### src/rtl/xentry_pkg.sv
// Shared types for the L1-to-L2 request path: memory operation, scheduler
// state and requester identity.
package xentry_pkg;

    typedef enum logic {
        LOAD  = 1'b0,
        STORE = 1'b1
    } memory_operation_e;

    typedef enum logic [1:0] {
        ST_IDLE    = 2'd0,
        ST_ISSUE   = 2'd1,
        ST_RESPOND = 2'd2
    } sched_state_e;

    typedef enum logic {
        REQ_ICACHE = 1'b0,
        REQ_DCACHE = 1'b1
    } requester_e;

endpackage

### src/rtl/l2_req_watchdog.sv
// Saturating cycle counter for an outstanding L2 request with a sticky
// timeout flag; only reset clears the flag.
module l2_req_watchdog #(
    parameter int unsigned TIMEOUT_CYCLES = 255
) (
    input  logic clk,
    input  logic reset,
    input  logic clear,
    input  logic count_en,
    output logic timeout_error
);

    localparam int CW = (TIMEOUT_CYCLES < 1) ? 1 : $clog2(TIMEOUT_CYCLES + 1);
    localparam logic [CW-1:0] LIMIT = CW'(TIMEOUT_CYCLES);

    logic [CW-1:0] count_reg;
    logic [CW-1:0] count_next;
    logic          timeout_reg;
    logic          timeout_next;

    always_comb begin
        count_next   = count_reg;
        timeout_next = timeout_reg;
        if (clear) begin
            count_next = '0;
        end else if (count_en) begin
            // Hold at the limit so a long stall never wraps back to zero.
            if (count_reg != LIMIT) begin
                count_next = count_reg + CW'(1);
            end
            if (count_next == LIMIT) begin
                timeout_next = 1'b1;
            end
        end
    end

    always_ff @(posedge clk) begin
        if (reset) begin
            count_reg   <= '0;
            timeout_reg <= 1'b0;
        end else begin
            count_reg   <= count_next;
            timeout_reg <= timeout_next;
        end
    end

    assign timeout_error = timeout_reg;

endmodule

### src/rtl/l1_to_l2_rr_scheduler.sv
// Round-robin arbiter forwarding one icache or dcache request at a time to
// L2, returning the response to the granted requester as a one-cycle pulse.
module l1_to_l2_rr_scheduler
    import xentry_pkg::*;
#(
    parameter int          XLEN           = 32,
    parameter int unsigned TIMEOUT_CYCLES = 255
) (
    input  logic              clk,
    input  logic              reset,
    input  logic [XLEN-1:0]   icache_req_address,
    input  logic              icache_req_valid,
    output logic [XLEN-1:0]   icache_fetched_word,
    output logic              icache_req_fulfilled,
    input  logic [XLEN-1:0]   dcache_req_address,
    input  memory_operation_e dcache_req_type,
    input  logic              dcache_req_valid,
    input  logic [XLEN-1:0]   dcache_word_to_store,
    output logic [XLEN-1:0]   dcache_fetched_word,
    output logic              dcache_req_fulfilled,
    output logic [XLEN-1:0]   req_address,
    output memory_operation_e req_type,
    output logic              req_valid,
    output logic [XLEN-1:0]   word_to_store,
    input  logic [XLEN-1:0]   fetched_word,
    input  logic              req_fulfilled,
    output logic              timeout_error
);

    sched_state_e      state_reg,        state_next;
    requester_e        winner_reg,       winner_next;
    requester_e        last_granted_reg, last_granted_next;
    logic [XLEN-1:0]   addr_reg,         addr_next;
    memory_operation_e type_reg,         type_next;
    logic [XLEN-1:0]   store_reg,        store_next;
    logic [XLEN-1:0]   data_reg,         data_next;
    requester_e        grant;
    logic              any_valid;

    assign any_valid = icache_req_valid | dcache_req_valid;

    // On a tie the requester that was not served last wins.
    always_comb begin
        if (icache_req_valid && dcache_req_valid) begin
            grant = (last_granted_reg == REQ_DCACHE) ? REQ_ICACHE : REQ_DCACHE;
        end else if (icache_req_valid) begin
            grant = REQ_ICACHE;
        end else begin
            grant = REQ_DCACHE;
        end
    end

    always_comb begin
        state_next        = state_reg;
        winner_next       = winner_reg;
        last_granted_next = last_granted_reg;
        addr_next         = addr_reg;
        type_next         = type_reg;
        store_next        = store_reg;
        data_next         = data_reg;
        case (state_reg)
            ST_IDLE: begin
                if (any_valid) begin
                    state_next  = ST_ISSUE;
                    winner_next = grant;
                    if (grant == REQ_ICACHE) begin
                        addr_next  = icache_req_address;
                        type_next  = LOAD;
                        store_next = '0;
                    end else begin
                        addr_next  = dcache_req_address;
                        type_next  = dcache_req_type;
                        store_next = dcache_word_to_store;
                    end
                end
            end
            ST_ISSUE: begin
                if (req_fulfilled) begin
                    state_next        = ST_RESPOND;
                    data_next         = fetched_word;
                    last_granted_next = winner_reg;
                end
            end
            ST_RESPOND: begin
                state_next = ST_IDLE;
            end
            default: begin
                state_next = ST_IDLE;
            end
        endcase
    end

    always_ff @(posedge clk) begin
        if (reset) begin
            state_reg        <= ST_IDLE;
            winner_reg       <= REQ_ICACHE;
            last_granted_reg <= REQ_DCACHE;
            addr_reg         <= '0;
            type_reg         <= LOAD;
            store_reg        <= '0;
            data_reg         <= '0;
        end else begin
            state_reg        <= state_next;
            winner_reg       <= winner_next;
            last_granted_reg <= last_granted_next;
            addr_reg         <= addr_next;
            type_reg         <= type_next;
            store_reg        <= store_next;
            data_reg         <= data_next;
        end
    end

    // All outputs decode from registered state, so the L2 side only ever
    // sees the captured request, never live requester inputs.
    always_comb begin
        req_valid            = 1'b0;
        req_address          = '0;
        req_type             = LOAD;
        word_to_store        = '0;
        icache_req_fulfilled = 1'b0;
        icache_fetched_word  = '0;
        dcache_req_fulfilled = 1'b0;
        dcache_fetched_word  = '0;
        if (state_reg == ST_ISSUE) begin
            req_valid     = 1'b1;
            req_address   = addr_reg;
            req_type      = type_reg;
            word_to_store = store_reg;
        end
        if (state_reg == ST_RESPOND) begin
            if (winner_reg == REQ_ICACHE) begin
                icache_req_fulfilled = 1'b1;
                icache_fetched_word  = data_reg;
            end else begin
                dcache_req_fulfilled = 1'b1;
                dcache_fetched_word  = data_reg;
            end
        end
    end

    l2_req_watchdog #(
        .TIMEOUT_CYCLES(TIMEOUT_CYCLES)
    ) u_watchdog (
        .clk          (clk),
        .reset        (reset),
        .clear        ((state_reg == ST_IDLE) && any_valid),
        .count_en     (state_reg == ST_ISSUE),
        .timeout_error(timeout_error)
    );

endmodule

### config.mk
export PLATFORM = asap7
export DESIGN_NAME = l1_to_l2_rr_scheduler
export DESIGN_NICKNAME = d
export VERILOG_FILES = /design/src/rtl/xentry_pkg.sv /design/src/rtl/l2_req_watchdog.sv /design/src/rtl/l1_to_l2_rr_scheduler.sv
export SDC_FILE = /design/constraint.sdc
export NUM_CORES = 1
export LEC_CHECK = 0
export BUFFER_PORTS_ARGS = -buffer_cell BUFx4_ASAP7_75t_R
export CORE_MARGIN = 2
export CORE_UTILIZATION = 51
export CORNER = BC
export DETAILED_ROUTE_END_ITERATION = 10
export PLACE_DENSITY = 0.89
export SLEW_MARGIN = 20
export SYNTH_ARGS = -nofsm -noshare
export SYNTH_HDL_FRONTEND = slang
export SYNTH_HIERARCHICAL = 1
export SYNTH_MINIMUM_KEEP_SIZE = 0
export SYNTH_SLANG_ARGS = --single-unit
### constraint.sdc
# times in ps, capacitances in fF
create_clock -name clk -period 245 [get_ports clk]
set_input_delay 24.5 -clock clk [delete_from_list [all_inputs] [get_ports clk]]
set_output_delay 24.5 -clock clk [all_outputs]
set_load 1 [all_outputs]
==> key figures <==
Run status
  – Result of the run: complete, no violations

Power and ir drop
  – VDD IR-drop max: 6.04 mV
  – PnR Total Power: ~0.0017 W
  – P per Cell Area: about 14000 nW/µm²
  – Leakage power of the design: approximately 73 nW

Timing
  – WHS: around 3.1 ps
  – Slew margin rel.: 0.585
  – Pins Over Slew Limit: 0
  – Minimum setup slack in the final design: approximately 7.3 ps
  – Top achievable clock speed: about 4.2 GHz
  – RSZ-0062 raised after global routing: false
  – Accumulated negative setup slack: 0 ps
  – Final period util: 0.970
  – Final Hold Fails: 0
  – Post-layout minimum cycle time: 238 ps
  – Clock tree skew after final layout: 3.56 ps
  – Setup-failing EPs final: 0
  – Slew at the pin with the worst max-slew slack: around 130 ps

Setup path
  – Worst R2R Setup Slack: around 32 ps
  – Worst flop-to-flop path startpoint: state_reg[1]$_SDFFE_PP0P_
  – Sort of element at the start of the critical path: flip-flop
  – Largest driver fanout on the critical path: 17
  – End point of the critical path: dcache_fetched_word[10]
  – Source of the critical timing path: state_reg[1]$_SDFFE_PP0P_
  – Data required time at the worst endpoint: approximately 220 ps
  – Critical setup path kind: flip-flop to primary output
  – Critical Path End Type: primary output
  – Crit Reg-Reg Endpoint: store_reg[15]$_SDFFE_PP0P_
  – Reg2Reg Depth: 6
  – Endpoint arrival time on the critical path: approximately 210 ps

Global routing
  – Largest net degree at the start of global routing: 40
  – Vias in the first global route: about 6.9k
  – First-pass GRT wire length: around 3.8 mm
  – All-Layer GR Usage: 0.103
  – Remaining global-route overflow: 0

Clock network
  – Insertion delay of the later-clocked pin in the worst-skew pair: ~50 ps
  – Number of CTS-inserted buffers: 9
  – Root buffer selected by CTS: BUFx4
  – Max H-tree Level: 3
  – Clk sink count: 110
  – Clock tree from TritonCTS: built
  – Clock Path Buffers: 2
  – Clock-pin slew reported for the worst setup and hold paths after clock tree synthesis: between 20 and 30 ps

Placed design
  – Port-buffer cells: ~270
  – Final Wtd Congestion: about 0.58
  – Half-perimeter wire length after detailed placement: 1.85 mm
  – Place WS: between 30 and 40 ps

Die
  – # IOs: 267
  – Total Die Area: between 200 and 300 µm²
  – Initial cell density of the core: 0.529
  – DIE HEIGHT: roughly 17 µm
  – Die W: about 17 µm
  – Placement Rows: 47
  – Core footprint: 165 µm²

Synth
  – Share of the synthesized netlist area taken by xor and xnor gates: 0
  – Post-synthesis adder-cell area fraction: 0
  – Fraction of the mapped netlist area in simple logic gates: 0.237
  – Distinct cell type count after synthesis: 31
  – Share of the synthesized area in compound gates (AO/OA/AOI/OAI): 0.289
  – Syn Inst Count: slightly below 700
  – Net Count, Synth: ~810
  – Yosys Warn Count: 33
  – Primary FF master, synth: DFFHQNx1
  – Synth async-reset ratio: 0
  – Syn_area_per_cell: 0.130 µm²
  – Post-synthesis sequential area ratio: 0.367
  – Number of synthesized register bits: 110
  – Post-synthesis instance area: ~87 µm²
  – Combinational family with the most area after synthesis: compound AO/OA/AOI/OAI gates

Drt
  – Wirelength, routed: 2.60 mm
  – Routed vias/inst: between 7 and 8
  – Count of vias placed by the detailed router: 7674
  – Initial detailed-routing violation count: 158
  – Detailed Routing Iterations Pass 1: 4
  – Count of unresolved DRC violations after routing: 0
  – M3 wire length: ~1.1 mm
  – Sum of M4 wire segment lengths after detailed routing: 414 µm
  – Count of antenna-violating nets left after detailed routing: 0
  – Drt wl/cell: ~2.4 µm
  – Length of routed wiring on M2: about 850 µm

Job
  – Count of max-cap constraint violations: 0

Finish
  – Antenna diode count: 0
  – Share of cells above drive strength 1: 0.447
  – Area occupied by multi-input gates: 46.0 µm²
  – Most frequent cells in the layout: BUFx4, DFFHQNx1, NOR2x1
  – Most common library cell in the layout ignoring fill and taps: BUFx4
  – Register area: 32.1 µm²
  – Layout overhead on the synthesized area: 39.4%
  – Fill cell instance count of the final layout: 727
  – Post-layout nets: approximately 1.1k

Min path
  – Hold path depth: 3
  – Path category of the worst min-delay check: primary input to flip-flop
synth_stat cells, types with 2 or more instances:
cell      count  area (µm²)
AOI211x1     32        5.60
OR3x1         4       0.350
DFFHQNx1    110        32.1
BUFx2        61        4.45
OA211x2       6       0.700
OR2x4         2       0.233
AND3x1       37        3.24
INVx2         3       0.175
AO32x1       33        3.85
BUFx6f        5       0.729
BUFx3         3       0.262
INVx1        81        3.54
NAND2x1      37        3.24
AO21x1        4       0.350
AOI221x1     31        6.33
AND2x2        2       0.175
OA21x2       39        3.98
OR2x2         2       0.175
NOR2x2        2       0.292
NOR2x1      101        8.84
AND4x1       33        3.37
OAI21x1      34        3.97
OR5x1         2       0.233
OR3x2         2       0.204
layer usage:
metal	global-route usage	share of wire
M7	0	0
M6	0	0
M5	0.0462	0.081
M4	0.0675	0.16
M3	0.188	0.43
M2	0.207	0.33
kinds of logic after synthesis:
logic type,count (synthesis)
flip-flops,110
AND/OR/NAND/NOR,227
buffers and inverters,154
AO/OA/AOI/OAI,182
worst min-delay path by stage:
stage                                                startpoint                                     to
after global routing                    dcache_word_to_store[7]              store_reg[7]$_SDFFE_PP0P_
after CTS                              dcache_word_to_store[22]             store_reg[22]$_SDFFE_PP0P_
after floorplan                                           reset  u_watchdog/timeout_error$_SDFFE_PP0P_
final                                  dcache_word_to_store[12]             store_reg[12]$_SDFFE_PP0P_
after detailed placement  u_watchdog/timeout_error$_SDFFE_PP0P_  u_watchdog/timeout_error$_SDFFE_PP0P_
after global placement    u_watchdog/timeout_error$_SDFFE_PP0P_  u_watchdog/timeout_error$_SDFFE_PP0P_
report_power, final:
part	switching, W	internal (W)	total [W]
clock network	0.000238	0.000216	0.000454
logic	0.000195	0.000211	0.000406
registers	0.0000450	0.000748	0.000793
worst max-delay path, cell delays in order, from the launching register on:
cell      delay [ps]
DFFHQNx2          53
BUFx12f           20
OR3x2             31
BUFx10            22
NOR2x1            10
BUFx4             19
timing repair:
action	CTS	global route
setup endpoints to repair	68	82
gates resized for setup	8	5
cloned	1	2
pin swaps	0	1
hold buffers	64	4
setup buffers	1	1
endpoints found under the hold margin	64	4
cell type report:
class	instances	share of cell area
Multi-Input combinational cell	409	0.378
Timing Repair Buffer	358	0.287
Sequential cell	110	0.264
Inverter	84	0.0305
Tap cell	94	0.0225
Clock buffer	14	0.0162
Clock inverter	2	0.00180
stage by stage:
stage,cells,util,area (µm²)
after floorplan,673,-,87.3
after global placement,982,0.688,114
after detailed placement,982,0.688,114
after CTS,1064,0.733,121
after global routing,1071,0.737,122
final,1071,0.737,122
Power figures use the tool's default switching activity.
